`config.mk`:
```
export PLATFORM = asap7
export DESIGN_NAME = uart_frame_tx
export DESIGN_NICKNAME = d
export VERILOG_FILES = /design/src/rtl/uart_pkg.sv /design/src/rtl/uart_frame_tx_byte_fifo.sv /design/src/rtl/uart_frame_tx.sv
export SDC_FILE = /design/constraint.sdc
export NUM_CORES = 1
export LEC_CHECK = 0
export BUFFER_PORTS_ARGS = -buffer_cell BUFx4_ASAP7_75t_R
export CAP_MARGIN = 25
export CORE_MARGIN = 2.5
export CORE_UTILIZATION = 30
export CORNER = BC
export CTS_CLUSTER_DIAMETER = 10
export CTS_CLUSTER_SIZE = 28
export DETAILED_ROUTE_END_ITERATION = 16
export HOLD_SLACK_MARGIN = 12.0
export MAX_ROUTING_LAYER = M5
export PLACE_DENSITY = 0.44
export SYNTH_ARGS = -nofsm -noshare
export SYNTH_HDL_FRONTEND = slang
export SYNTH_HIERARCHICAL = 1
export SYNTH_MINIMUM_KEEP_SIZE = 0
export SYNTH_SLANG_ARGS = --single-unit
```
`constraint.sdc`:
```
# times in ps, capacitances in fF
create_clock -name clk -period 412 [get_ports clk]
set_input_delay 82.4 -clock clk [delete_from_list [all_inputs] [get_ports clk]]
set_output_delay 82.4 -clock clk [all_outputs]
set_load 1 [all_outputs]
```
`src/rtl/uart_pkg.sv`:
```
// Shared UART definitions: frame FSM states, data width and default bit timing.
package uart_pkg;

  // Bits per character (8N1 framing).
  localparam int DATA_BITS = 8;

  // 100 MHz system clock / 115200 baud; shared with uart_rx.
  localparam int BAUD_DIV_DEFAULT = 868;

  // Transmit frame states.
  typedef enum logic [1:0] {
    ST_IDLE  = 2'd0,
    ST_START = 2'd1,
    ST_DATA  = 2'd2,
    ST_STOP  = 2'd3
  } uart_state_e;

endpackage

```
`src/rtl/uart_frame_tx_byte_fifo.sv`:
```
// Synchronous first-word-fall-through byte FIFO with occupancy count.
// Pushes while full and pops while empty are ignored.
module byte_fifo #(
  parameter int FIFO_AW = 4,
  parameter int DW      = 8
) (
  input  logic             clk,
  input  logic             rst,
  input  logic             push,
  input  logic             pop,
  input  logic [DW-1:0]    din,
  output logic [DW-1:0]    dout,
  output logic             full,
  output logic             empty,
  output logic [FIFO_AW:0] cnt
);

  localparam int DEPTH = 1 << FIFO_AW;

  logic [DW-1:0]      r_mem [DEPTH];
  logic [FIFO_AW-1:0] r_wr_ptr;
  logic [FIFO_AW-1:0] r_rd_ptr;
  logic [FIFO_AW:0]   r_cnt;
  logic               w_push;
  logic               w_pop;

  assign w_push = push && !full;
  assign w_pop  = pop && !empty;

  assign full  = (r_cnt == (FIFO_AW+1)'(DEPTH));
  assign empty = (r_cnt == (FIFO_AW+1)'(0));
  assign cnt   = r_cnt;
  assign dout  = r_mem[r_rd_ptr];

  // Storage array: written on an accepted push, contents need no reset.
  always_ff @(posedge clk) begin
    if (w_push) begin
      r_mem[r_wr_ptr] <= din;
    end
  end

  // Pointers wrap naturally modulo depth; count tracks push/pop balance.
  always_ff @(posedge clk or posedge rst) begin
    if (rst) begin
      r_wr_ptr <= FIFO_AW'(0);
      r_rd_ptr <= FIFO_AW'(0);
      r_cnt    <= (FIFO_AW+1)'(0);
    end else begin
      if (w_push) begin
        r_wr_ptr <= r_wr_ptr + FIFO_AW'(1);
      end
      if (w_pop) begin
        r_rd_ptr <= r_rd_ptr + FIFO_AW'(1);
      end
      case ({w_push, w_pop})
        2'b10:   r_cnt <= r_cnt + (FIFO_AW+1)'(1);
        2'b01:   r_cnt <= r_cnt - (FIFO_AW+1)'(1);
        default: r_cnt <= r_cnt;
      endcase
    end
  end

endmodule

```
`src/rtl/uart_frame_tx.sv`:
```
// 8N1 UART transmitter fed by a valid/ready byte stream through a small FIFO.
// Frames go out LSB first; a queued byte follows a stop bit with no idle gap.
module uart_frame_tx
  import uart_pkg::*;
#(
  parameter int BAUD_DIV = BAUD_DIV_DEFAULT,
  parameter int FIFO_AW  = 4
) (
  input  logic             clk,
  input  logic             rst,
  input  logic [7:0]       d_tx,
  input  logic             vld_tx,
  output logic             rdy_tx,
  output logic             txd,
  output logic             busy,
  output logic [FIFO_AW:0] fifo_cnt
);

  localparam int BW = (BAUD_DIV > 1) ? $clog2(BAUD_DIV) : 1;
  localparam logic [BW-1:0] BAUD_LAST = BW'(BAUD_DIV - 1);
  localparam logic [2:0]    BIT_LAST  = 3'(DATA_BITS - 1);

  uart_state_e          r_state;
  logic [BW-1:0]        r_baud_cnt;
  logic [2:0]           r_bit_cnt;
  logic [DATA_BITS-1:0] r_shift;
  logic                 r_txd;

  logic                 w_full;
  logic                 w_empty;
  logic [7:0]           w_fifo_dout;
  logic                 w_baud_end;
  logic                 w_pop;

  assign w_baud_end = (r_baud_cnt == BAUD_LAST);

  // Pop when a new frame may start: from IDLE, or at the very end of STOP.
  assign w_pop = !w_empty &&
                 ((r_state == ST_IDLE) || ((r_state == ST_STOP) && w_baud_end));

  byte_fifo #(
    .FIFO_AW (FIFO_AW),
    .DW      (8)
  ) u_fifo (
    .clk   (clk),
    .rst   (rst),
    .push  (vld_tx),
    .pop   (w_pop),
    .din   (d_tx),
    .dout  (w_fifo_dout),
    .full  (w_full),
    .empty (w_empty),
    .cnt   (fifo_cnt)
  );

  assign rdy_tx = !w_full;
  assign txd    = r_txd;
  assign busy   = (r_state != ST_IDLE) || !w_empty;

  // Frame sequencer: baud counter restarts on every state change and txd is
  // updated on the same edge so each bit lasts exactly BAUD_DIV cycles.
  always_ff @(posedge clk or posedge rst) begin
    if (rst) begin
      r_state    <= ST_IDLE;
      r_baud_cnt <= BW'(0);
      r_bit_cnt  <= 3'd0;
      r_shift    <= {DATA_BITS{1'b0}};
      r_txd      <= 1'b1;
    end else begin
      case (r_state)
        ST_IDLE: begin
          r_baud_cnt <= BW'(0);
          r_bit_cnt  <= 3'd0;
          if (!w_empty) begin
            r_shift <= w_fifo_dout;
            r_state <= ST_START;
            r_txd   <= 1'b0;
          end else begin
            r_txd   <= 1'b1;
          end
        end
        ST_START: begin
          if (w_baud_end) begin
            r_state    <= ST_DATA;
            r_baud_cnt <= BW'(0);
            r_bit_cnt  <= 3'd0;
            r_txd      <= r_shift[0];
          end else begin
            r_baud_cnt <= r_baud_cnt + BW'(1);
          end
        end
        ST_DATA: begin
          if (w_baud_end) begin
            r_baud_cnt <= BW'(0);
            if (r_bit_cnt == BIT_LAST) begin
              r_state <= ST_STOP;
              r_txd   <= 1'b1;
            end else begin
              r_bit_cnt <= r_bit_cnt + 3'd1;
              r_shift   <= {1'b0, r_shift[DATA_BITS-1:1]};
              r_txd     <= r_shift[1];
            end
          end else begin
            r_baud_cnt <= r_baud_cnt + BW'(1);
          end
        end
        ST_STOP: begin
          if (w_baud_end) begin
            r_baud_cnt <= BW'(0);
            r_bit_cnt  <= 3'd0;
            if (!w_empty) begin
              r_shift <= w_fifo_dout;
              r_state <= ST_START;
              r_txd   <= 1'b0;
            end else begin
              r_state <= ST_IDLE;
              r_txd   <= 1'b1;
            end
          end else begin
            r_baud_cnt <= r_baud_cnt + BW'(1);
          end
        end
        default: begin
          r_state    <= ST_IDLE;
          r_baud_cnt <= BW'(0);
          r_bit_cnt  <= 3'd0;
          r_txd      <= 1'b1;
        end
      endcase
    end
  end

endmodule

```
# Word-level counts from Yosys, hierarchy flattened
# Memory sizes are Yosys's and may differ from the RTL's.
# Cells that the tools add are included.
# totals
reg_bits	37
memories	1
ramBits	128
input_bits	11
word_cells	76
output_inout_bits	8
# classes
n_reduce_logical	19
n_eq_ne	15
add_sub_neg	6
n_mux	27
# memory_table
name	words	width	rd	rd_ports_with_merged_regs	write_ports	line	rtl
u_fifo.r_mem	16	8	1	0	1	uart_frame_tx_byte_fifo.sv:20	logic [DW-1:0] r_mem [DEPTH];
# op_table
operator	n
$mux 8	4
$pmux 8 s3	1
$pmux 10 s2	1
$ne 2x2->1 const B	6
$add 10x1->10 const B	1
$eq 10x10->1 const B	1
$mux 10	1
$mux 2	5
$pmux 5 s2	1
$mux 3	3
$pmux 3 s3	1
$add 4x1->4 const B	2
$mux 1	8
$pmux 2 s4	1
$eq 2x2->1 const B	3
$reduce_and 3->1	2
$add 5x1->5 const B	1
$eq 5x5->1 const B	1
$logic_not 5->1	1
$reduce_and 5->1	1
$sub 5x1->5 const B	1
$eq 2x1->1 const B	2
$logic_and 1x1->1	4
$pmux 1 s4	1
other kinds (11)	14

# Depth between registers and ports, before layout
# Gate-level depths: netlist of the first run.
# depth
depth_word	7
ltp_mapped	18
ltp_nobuf	15

# Hierarchy
# Netlist of the first run, hierarchy kept.
# by_module_without_submodules
module	area_per_inst_um2	cells_per_inst	seq_area_each_um2	instances
byte_fifo	101.768	849	42.253	1
uart_frame_tx	19.698	136	9.098	1

# Worst setup path before layout of the first run
# Ideal clock, no wire load.
# synth_path
path_kind	register -> register
from	register u_fifo.r_cnt[2], in the netlist u_fifo/cnt[2]
to	register u_fifo.r_cnt[2], in the netlist u_fifo/cnt[2]
setup_ps	14.9
period_less_slack_ps	425.0
path_slack_ps	-13.0
stages_incl_launch_ff	18
path_buffers	3
arrival_time_ps	410.1
required_time_ps	397.1
cell_sequence	DFFASRHQNx1 AND4x1 BUFx3 AND2x2 OR3x1 INVx1 AO32x1 BUFx6f BUFx2 INVx1 AO21x1 AOI21x1 FAx1 INVx1 FAx1 INVx1 AND5x1 AO221x1
# synth_between
elab_chain_cells	6
elab_cells_between_ends	13
classes_between	add/sub (2); eq/ne (3); mux (1); reduce/logical (7)
# synth_lines
item	line	rtl
start: declaration	uart_frame_tx_byte_fifo.sv:23	logic [FIFO_AW:0] r_cnt;
start signal: assignment	uart_frame_tx_byte_fifo.sv:47	r_cnt <= (FIFO_AW+1)'(0);
start signal: assignment	uart_frame_tx_byte_fifo.sv:56	2'b10: r_cnt <= r_cnt + (FIFO_AW+1)'(1);
start signal: assignment	uart_frame_tx_byte_fifo.sv:57	2'b01: r_cnt <= r_cnt - (FIFO_AW+1)'(1);
$logic_not 5->1 *	uart_frame_tx_byte_fifo.sv:31	assign empty = (r_cnt == (FIFO_AW+1)'(0));
net w_empty	uart_frame_tx.sv:30	logic w_empty;
$logic_not 1->1 *	uart_frame_tx.sv:38	assign w_pop = !w_empty &&
$logic_and 1x1->1 *	uart_frame_tx.sv:38	
net w_pop	uart_frame_tx.sv:33	logic w_pop;
$logic_and 1x1->1 *	uart_frame_tx_byte_fifo.sv:28	assign w_pop = pop && !empty;
$eq 2x1->1 / $eq 2x2->1 (equally long branches)	uart_frame_tx_byte_fifo.sv:55	case ({w_push, w_pop})
$pmux 5 s2 / $reduce_bool 2->1 (equally long branches)	--	
# The timed path passes the listed nets; every way through them passes the cells marked *.
# A chain may end at the register's enable or synchronous reset.

# Final worst setup path of the first run
# layout_path
from	register u_fifo.r_cnt[2], in the netlist u_fifo/cnt[2]
to	register u_fifo.r_cnt[3], in the netlist u_fifo/cnt[3]
# layout_between
elab_chain_cells	6
elab_cells_between_ends	13
classes_between	add/sub (2); eq/ne (3); mux (1); reduce/logical (7)
# layout_lines
item	line
$logic_not 5->1 *	uart_frame_tx_byte_fifo.sv:31
net w_empty	uart_frame_tx.sv:30
$logic_not 1->1 *	uart_frame_tx_byte_fifo.sv:28, uart_frame_tx.sv:38
$logic_and 1x1->1	uart_frame_tx.sv:38
$logic_and 1x1->1 *	uart_frame_tx_byte_fifo.sv:28
$eq 2x1->1 / $eq 2x2->1 (equally long branches)	uart_frame_tx_byte_fifo.sv:55
$pmux 5 s2 / $reduce_bool 2->1 (equally long branches)	--
# Marks and branches as above.

==> flow_metrics.py, run 1 <==
metrics = {
    "sta": {
        "fin_worst_skew_ps": 4.37,
        "finalCriticalPeriod_ps": 371,
        "clock.fmax_mhz": 2690,
        "rsz0062_at_grt": "false",
        "fin_crit_sh_pct": 90.1,
        "finalSetupTns_ps": 0,
        "setup_violations": 0,
        "hold_viol_final": 0,
        "maxSlewHeadroom_pct": 23.3,
        "tightest_slew_ps": 245,
        "timing.hold.ws_ps": 40.6,
        "setup_slack_ps": 40.8,
        "slew_viol_final": 0,
    },
    "floorplan": {
        "die_area_um2": 631,
        "io-pin-count": 19,
        "row_count": 73,
        "initial_core_util_pct": 30.8,
        "chipWidth_um": 25.1,
        "core_um2": 395,
        "die-height_um": 25.1,
    },
    "route": {
        "wl_per_cell_um": 2.54,
        "routed_wl_um": 2950,
        "drc_errors": 0,
        "final_antenna_net_count": 0,
        "drtPass1Iterations": 3,
        "drt_iter0_drc": 225,
        "vias": 8414,
        "vias_per_cell": 7.25,
    },
    "run": {
        "cap_violations": 0,
    },
    "setup_path": {
        "cp-end-kind": "flip-flop",
        "reg2regPathDepth": 15,
        "required_ps": 461,
        "cp-start-kind": "flip-flop",
        "worstPathMaxFanout": 6,
        "critPathKind": "flip-flop to flip-flop",
        "reg2reg_setup_slack_ps": 41,
        "arrival_ps": 420,
        "timing.rr.end": "u_fifo/cnt[3]",
        "r2r-start": "u_fifo/cnt[2]",
    },
    "placement": {
        "io_buffers": 18,
        "dp_cells": 1129,
        "placed_area_um2": 125,
        "preCtsSetupSlack_ps": 41.9,
        "hpwl_um": 1870,
        "gp_congestion": 0.586,
    },
    "cts": {
        "cts_root_buffer": "BUFx4",
        "numCtsBuffers": 17,
        "cts.htree.levels": 4,
        "clk_pin_slew_worst_paths_ps": 14,
        "cts.sinks": 165,
        "clockBufferDepth": 2,
        "postCtsSetupBuffers": 0,
        "ctsHoldBuffers": 0,
        "clock_latency_ps": 65,
        "cts_tree": "done",
        "cts.repair.resized": 0,
    },
    "power_and_ir_drop": {
        "p_leak_nw": 77.4,
        "powerDensity_nw_per_um2": 20500,
        "ir_drop_v": 0.00493,
        "power_mw": 2.70,
    },
    "grt": {
        "m2_usage_pct": 13.8,
        "track_usage_pct": 7.24,
        "grt_pass1_vias": 7464,
        "m3_usage_pct": 10.9,
        "grt_util_m4_pct": 1.13,
        "grt_max_degree": 86,
        "gr-total-overflow": 0,
        "grt-busiest-layer": "M2",
        "grt_pass1_wl_um": 4430,
    },
    "cells_and_area": {
        "n_antenna_cell": 0,
        "area_growth_pct": 8.07,
        "nNetsFinal": 1015,
        "fin_area_um2": 131,
        "drive_gt1_share_pct": 21.8,
        "instances_no_fill": 1161,
        "utilization_pct": 33.2,
    },
    "logic_synthesis": {
        "synth_cell_types": 43,
        "syn_area_per_cell_um2": 0.123,
        "synth_top_area_share_pct": 30.7,
        "ys_seq_elements": 165,
        "synth.area.top_cells": "DFFHQNx1, DFFASRHQNx1, AND3x1, AO21x1, NAND2x1",
        "netlist_instances": 985,
        "seq_area_frac_synth_pct": 42.3,
        "syn_area_um2": 121,
        "yosysWarnings": 33,
        "synth_top_area_cell": "DFFHQNx1",
    },
    "hold_path": {
        "hold_path_class": "input port to async pin",
    },
    "outcome": {
        "outcome": "finished clean",
    },
}
-- state kept, by name (all words and copies together) (netlist names) --
name and count:
r_baud_cnt 10, r_bit_cnt 3, r_shift 8, r_state 2, txd 1, u_fifo/cnt 5, u_fifo/r_mem 128, u_fifo/r_rd_ptr 4
u_fifo/r_wr_ptr 4
-- how the worst max path moves through the flow --
stage	end	startpoint	slack [ps]
3_5_place_dp	u_fifo/cnt[2]	u_fifo/cnt[2]	42
5_1_grt	u_fifo/cnt[2]	u_fifo/cnt[2]	26
3_3_place_gp	u_fifo/cnt[2]	u_fifo/cnt[2]	44
6_report	u_fifo/cnt[3]	u_fifo/cnt[2]	41
2_1_floorplan	u_fifo/cnt[2]	u_fifo/cnt[2]	2
4_1_cts	u_fifo/cnt[2]	u_fifo/cnt[3]	40
-- cells in the final DEF, fill, tap and decap left out, types with 20 or more instances in the layout --
master       netlist  routed
AO21x1           134     133
DFFHQNx1         128     128
TIEHIx1            2      37
AND2x2            23      23
NAND2x1          100     100
INVx1            155     154
OA211x2           66      66
AND3x1           142     142
DFFASRHQNx1       37      37
BUFx4              0      20
-- cell usage after synthesis (all sizes together) --
cell type / instances
AND2: 24
AND3: 142
AND4: 9
AND5: 2
AO21: 135
AO211: 1
AO221: 2
AO31: 1
AO32: 1
AOI21: 4
AOI211: 3
AOI22: 1
BUF: 70
DFFASRHQN: 37
DFFHQN: 128
FA: 2
INV: 158
NAND2: 100
NAND3: 1
NOR2: 11
OA21: 14
OA211: 66
OA221: 1
OA33: 16
OAI21: 11
OR2: 9
OR3: 17
OR4: 4
OR5: 1
TIEHI: 2
XNOR2: 9
XOR2: 3
-- critical path, cell delays in order (launching register included) --
cell and delay, ps:
DFFASRHQNx1 56, AND4x1 30, AND2x2 21, OR3x1 14
INVx1 5, AO32x1 27, INVx2 13, AO21x2 21
AOI21x1 17, FAx1 30, INVx1 16, FAx1 34
NAND2x1 11, OA221x2 24, AO31x2 15, XNOR2x2 19
-- cells by family (layout without fill, tap and decap cells) --
| kind of cell | after synthesis | in the layout | share of synthesized area (%) |
|---|---|---|---|
| simple gates | 320 | 320 | 23.5 |
| compound gates | 256 | 256 | 22.1 |
| buf+inv | 228 | 223 | 10.1 |
| flops | 165 | 165 | 42.3 |
| xor+xnor | 12 | 12 | 1.60 |
| fa+ha+maj | 2 | 2 | 0.336 |
| other cells | 2 | 37 | 0.0720 |
-- area by class of cell --
cell class | count | area [µm²]
tie | 37 | 1.62
timing repair buffer | 33 | 3.32
sequential | 165 | 51.4
multi-input combinational | 590 | 57.7
inverter | 158 | 6.98
fill | 1900 | 264
tap | 146 | 4.26
clock inverter | 3 | 0.219
clock buffer | 29 | 5.79
-- metal layers --
| metal | up-vias | share of wire (%) | routed length (µm) |
|---|---|---|---|
| M1 | 3307 | - | - |
| M2 | 4789 | 46 | 1350 |
| M3 | 287 | 48 | 1420 |
| M4 | 31 | 4.6 | 136 |
| M5 | 0 | 1.4 | 41 |
| M6 | 0 | 0 | 0 |
| M7 | - | 0 | 0 |
-- power by group --
part           internal [mW]  leakage, nW  total, mW  switching (mW)
clock                  0.390         5.60      0.631           0.240
combinational          0.448         47.6      0.912           0.463
sequential              1.01         24.2       1.15           0.139
Note: power is estimated with default switching activity, not from simulation.
==> run 2, diff against run 1 <==
--- a/config.mk
+++ b/config.mk
@@ -14,7 +14,6 @@
 export CTS_CLUSTER_SIZE = 28
 export DETAILED_ROUTE_END_ITERATION = 16
 export HOLD_SLACK_MARGIN = 12.0
-export MAX_ROUTING_LAYER = M5
 export PLACE_DENSITY = 0.44
 export SYNTH_ARGS = -nofsm -noshare
 export SYNTH_HDL_FRONTEND = slang
==> run 2 against run 1 <==
- critical path depth did not move
- fmax shrank 0.30%
- clock power fell by 6.5%
- combinational power barely moved
- worst hold slack better by 0.87 ps
- setup slack lost 1.1 ps
- routed wire length increased by 0.65%
- die area unchanged
- first-iteration DRC count up 2.2%
- clock skew rose by 0.33 ps
- largest power group unchanged
- highest routed layer unchanged
==> flow_metrics.py, run 2 (same netlist as run 1, synthesis figures left out) <==
metrics = {
    "outcome": {
        "outcome": "finished clean",
    },
    "placement": {
        "placed_area_um2": 125,
        "io_buffers": 18,
        "gp_congestion": 0.539,
        "hpwl_um": 1870,
    },
    "cts": {
        "numCtsBuffers": 17,
        "cts.htree.levels": 4,
        "clk_pin_slew_worst_paths_ps": 14,
        "cts.repair.resized": 0,
        "clockBufferDepth": 2,
        "ctsHoldBuffers": 0,
        "cts.sinks": 165,
        "cts_tree": "done",
        "cts_root_buffer": "BUFx4",
        "clock_latency_ps": 65,
        "postCtsSetupBuffers": 0,
    },
    "cells_and_area": {
        "layout_common_cells": "INVx1, AND3x1, AO21x1",
        "top_register": "u_fifo/r_mem",
        "top_regs": "u_fifo/r_mem x128, r_baud_cnt x10, r_shift x8",
        "regArea_um2": 51.4,
        "area_growth_pct": 7.65,
        "n_antenna_cell": 0,
        "drive_gt1_share_pct": 21.8,
        "multi_input_area_um2": 57.7,
        "utilization_pct": 33.1,
        "largest_reg_flops": 128,
        "fin_area_um2": 131,
        "final_common_cell": "INVx1",
        "fillerInstances": 1958,
        "nNetsFinal": 1015,
    },
    "sta": {
        "fin_worst_skew_ps": 4.70,
        "setup_violations": 0,
        "hold_viol_final": 0,
        "tightest_slew_ps": 214,
        "rsz0062_at_grt": "false",
        "finalSetupTns_ps": 0,
        "finalCriticalPeriod_ps": 372,
        "fin_crit_sh_pct": 90.4,
        "slew_viol_final": 0,
        "clock.fmax_mhz": 2690,
        "maxSlewHeadroom_pct": 33.1,
        "timing.hold.ws_ps": 41.5,
    },
    "setup_path": {
        "arrival_ps": 422,
        "cp-end-kind": "flip-flop",
        "critPathKind": "flip-flop to flip-flop",
        "required_ps": 462,
        "cp-start-kind": "flip-flop",
        "worstPathMaxFanout": 6,
    },
    "power_and_ir_drop": {
        "p_switching_uw": 858,
        "ir_drop_v": 0.00507,
        "combPwrFrac_pct": 34.4,
        "p_leak_nw": 76.9,
        "p_int_mw": 1.80,
        "switching_share_pct": 32.3,
        "powerDensity_nw_per_um2": 20300,
        "clock_power_share_pct": 22.2,
        "pwr-share-seq_pct": 43.4,
        "power_mw": 2.65,
    },
    "floorplan": {
        "chipWidth_um": 25.1,
        "io-pin-count": 19,
        "initial_core_util_pct": 30.8,
        "row_count": 73,
        "die-height_um": 25.1,
        "die_area_um2": 631,
        "core_um2": 395,
    },
    "route": {
        "vias": 8409,
        "dr_wl_m4_um": 144,
        "vias_per_cell": 7.24,
        "m2Wirelength_um": 1370,
        "routed_wl_um": 2960,
        "drt_iter0_drc": 230,
        "wl_per_cell_um": 2.55,
        "drc_errors": 0,
        "final_antenna_net_count": 0,
        "drtPass1Iterations": 4,
        "wl_m3_um": 1400,
    },
    "grt": {
        "grt_max_degree": 86,
        "grt_pass1_vias": 7378,
        "gr-total-overflow": 0,
        "grt_pass1_wl_um": 4440,
        "track_usage_pct": 5.57,
    },
    "hold_path": {
        "hold_path_class": "input port to async pin",
    },
    "run": {
        "cap_violations": 0,
    },
}
==> run 2: changes by cell type in the layout (fill, tap and decap cells not counted) <==
cell,delta
BUFx12,+2
BUFx2,-1
INVx6,+1
BUFx4f,-3
BUFx4,-1
BUFx5,-1
BUFx24,-2
INVx3,+3
INVx5,+2
==> run 2: per-stage QoR <==
step                      instances  setup WS, ps
after floorplan                1020          1.78
after CTS                      1161          40.1
after global routing           1161          24.9
after global placement         1129          44.0
final                          1161          39.7
after detailed placement       1129          42.8
==> run 2: metal layers <==
layer | vias up | track usage (%) | part of all wire [%]
M1 | 3306 | - | -
M2 | 4760 | 13.9 | 46
M3 | 310 | 10.7 | 47
M4 | 33 | 1.26 | 4.9
M5 | 0 | 1.25 | 1.6
M6 | 0 | 0 | 0
M7 | - | 0 | 0
==> run 2: final timing paths <==
path,startpoint,endpoint,slack [ps],cells after the start
hold reg to reg,u_fifo/r_mem[14][2],u_fifo/r_mem[14][2],45,2
hold / removal,rst,u_fifo/cnt[1],41,2
setup / recovery,u_fifo/cnt[2],u_fifo/cnt[3],40,15
min in group clk,u_fifo/r_mem[14][2],u_fifo/r_mem[14][2],45,2
setup reg to reg,u_fifo/cnt[2],u_fifo/cnt[3],40,15
max in group asynchronous,rst,txd,288,2
==> run 2: layout make-up <==
cell class	count	area share, %
flip-flops and latches	165	39.3
repair buffers	33	2.54
tie cells	37	1.24
clock inverters	9	0.580
clock buffers	23	3.62
well taps	146	3.26
inverters	158	5.34
multi-input cells	590	44.1
==> run 2: worst max-delay path, cell delays in order, from the launching register on <==
cell	delay (ps)
DFFASRHQNx1	56
AND4x1	30
AND2x2	21
OR3x1	14
INVx1	5
AO32x1	27
INVx2	13
AO21x2	21
AOI21x1	17
FAx1	30
INVx1	17
FAx1	34
NAND2x1	11
OA221x2	24
AO31x2	15
XNOR2x2	19
==> run 2: power groups by stage <==
stage | Sequential, mW | Clock, mW | Combinational, mW
after floorplan | 1.15 | 0 | 0.820
after global placement | 1.17 | 0 | 0.915
after detailed placement | 1.17 | 0 | 0.913
after CTS | 1.15 | 0.598 | 0.918
after global routing | 1.17 | 0.617 | 0.965
final | 1.15 | 0.590 | 0.913
==> run 3, diff against run 2 <==
--- a/config.mk
+++ b/config.mk
@@ -7,7 +7,6 @@
 export LEC_CHECK = 0
 export BUFFER_PORTS_ARGS = -buffer_cell BUFx4_ASAP7_75t_R
 export CAP_MARGIN = 25
-export CORE_MARGIN = 2.5
 export CORE_UTILIZATION = 30
 export CORNER = BC
 export CTS_CLUSTER_DIAMETER = 10
==> run 3 against run 2 <==
- register-to-register slack barely moved
- fmax rose by 0.15%
- final area rose by 0.11%
- global-route usage rose by 1.8 points
- setup slack improved by 0.57 ps
- critical path depth did not move
- clock-buffer cell count rose by 3
==> flow_metrics.py, run 3 (same netlist as run 1, synthesis figures left out) <==
metrics = {
    "outcome": {
        "outcome": "finished clean",
    },
    "setup_path": {
        "crit_chain": "AND4x1 -> AND2x2 -> OR3x1 -> INVx1 -> AO32x1 -> INVx2 -> AO21x2 -> AOI21x1 -> FAx1 -> INVx1 -> FAx1 -> NAND2x1 -> OA221x2 -> AO31x2 -> XNOR2x2",
        "critPathKind": "flip-flop to flip-flop",
        "slowest_delay_ps": 56,
        "arrival_ps": 421,
        "cp-start-kind": "flip-flop",
        "cp-end-kind": "flip-flop",
        "worstPathMaxFanout": 6,
        "crit_slowest_cell": "DFFASRHQNx1",
        "required_ps": 461,
    },
    "cells_and_area": {
        "drive_gt1_share_pct": 21.7,
        "nNetsFinal": 1015,
        "top_register": "u_fifo/r_mem",
        "area_growth_pct": 7.77,
        "layout_common_cells": "INVx1, AND3x1, AO21x1",
        "instances_no_fill": 1163,
        "top_regs": "u_fifo/r_mem x128, r_baud_cnt x10, r_shift x8",
        "utilization_pct": 32.6,
        "multi_input_area_um2": 57.7,
        "fin_area_um2": 131,
        "fillerInstances": 1909,
        "n_antenna_cell": 0,
        "regArea_um2": 51.4,
        "final_common_cell": "INVx1",
        "largest_reg_flops": 128,
    },
    "power_and_ir_drop": {
        "p_leak_nw": 76.8,
        "powerDensity_nw_per_um2": 20400,
        "ir_drop_v": 0.00513,
    },
    "sta": {
        "clock.fmax_mhz": 2690,
        "setup_slack_ps": 40.3,
        "rsz0062_at_grt": "false",
        "finalSetupTns_ps": 0,
        "maxSlewHeadroom_pct": 29.2,
        "hold_viol_final": 0,
        "fin_crit_sh_pct": 90.2,
        "fin_worst_skew_ps": 4.58,
        "finalCriticalPeriod_ps": 372,
        "slew_viol_final": 0,
        "setup_violations": 0,
        "tightest_slew_ps": 226,
    },
    "floorplan": {
        "row_count": 74,
        "chipWidth_um": 22.1,
        "die_area_um2": 489,
        "die-height_um": 22.1,
        "core_um2": 401,
        "io-pin-count": 19,
        "initial_core_util_pct": 30.3,
    },
    "placement": {
        "gp_congestion": 0.556,
        "preCtsSetupSlack_ps": 44.0,
        "io_buffers": 18,
        "hpwl_um": 1870,
        "placed_area_um2": 125,
        "dp_cells": 1131,
    },
    "cts": {
        "clockBufferDepth": 2,
        "postCtsSetupBuffers": 0,
        "numCtsBuffers": 17,
        "clock_latency_ps": 65,
        "ctsHoldBuffers": 0,
        "clk_pin_slew_worst_paths_ps": 13,
        "cts_root_buffer": "BUFx4",
        "cts.repair.resized": 0,
        "cts.sinks": 165,
        "cts_tree": "done",
        "cts.htree.levels": 4,
    },
    "grt": {
        "grt_max_degree": 67,
        "track_usage_pct": 7.32,
        "grt_pass1_wl_um": 4360,
        "grt_pass1_vias": 7540,
        "gr-total-overflow": 0,
    },
    "route": {
        "vias": 8451,
        "drt_iter0_drc": 229,
        "vias_per_cell": 7.27,
        "wl_per_cell_um": 2.51,
        "drtPass1Iterations": 4,
        "drc_errors": 0,
        "final_antenna_net_count": 0,
        "routed_wl_um": 2920,
    },
    "hold_path": {
        "hold_path_class": "input port to async pin",
    },
    "run": {
        "cap_violations": 0,
    },
}
## run 3: cell type report
type / instances / share of cell area (%)
inverter: 158 / 5.34
tap: 148 / 3.30
tie: 37 / 1.24
sequential: 165 / 39.2
timing repair buffer: 33 / 2.49
clock inverter: 6 / 0.301
multi-input combinational: 590 / 44.1
clock buffer: 26 / 4.01
## run 3: metal layers
metal | routed length [µm] | part of all wire [%] | track usage, % | vias up
M1 | - | - | - | 3306
M2 | 1300 | 45 | 18.0 | 4801
M3 | 1440 | 49 | 14.6 | 299
M4 | 120 | 4.1 | 1.27 | 45
M5 | 57 | 2.0 | 1.74 | 0
M6 | 0 | 0 | 0 | 0
M7 | 0 | 0 | 0 | -
## run 3: where the power goes
part / total [mW] / internal (mW) / switching (mW)
Combinational: 0.916 / 0.452 / 0.464
Clock: 0.599 / 0.358 / 0.240
Sequential: 1.15 / 1.01 / 0.139
Total: 2.67 / 1.82 / 0.844
## run 3: final timing paths
| path | start | to | slack, ps | cells after the start |
|---|---|---|---|---|
| setup / recovery | u_fifo/cnt[2] | u_fifo/cnt[3] | 40 | 15 |
| hold / removal | rst | u_fifo/cnt[1] | 40 | 2 |
| setup reg to reg | u_fifo/cnt[2] | u_fifo/cnt[3] | 40 | 15 |
| hold reg to reg | u_fifo/r_mem[15][6] | u_fifo/r_mem[15][6] | 45 | 2 |
| max in group asynchronous | rst | txd | 289 | 2 |
| min in group clk | u_fifo/r_mem[15][6] | u_fifo/r_mem[15][6] | 45 | 2 |
## run 3: worst max-delay path: cells and delay by family (launching register included)
kind,cells,cell delay [ps]
DFF,1,56
and+or+nand+nor,4,76
xor gates and xnor gates,1,19
AOI/OAI and AO/OA,5,104
buffers and inverters,3,34
adders and majority gates,2,64
## run 3: per-stage QoR
step / total power [mW] / hold slack [ps]
after floorplan: 1.97 / 43.4
after global placement: 2.09 / 44.2
after detailed placement: 2.09 / 44.2
after CTS: 2.68 / 37.3
after global routing: 2.76 / 38.6
final: 2.67 / 40.4
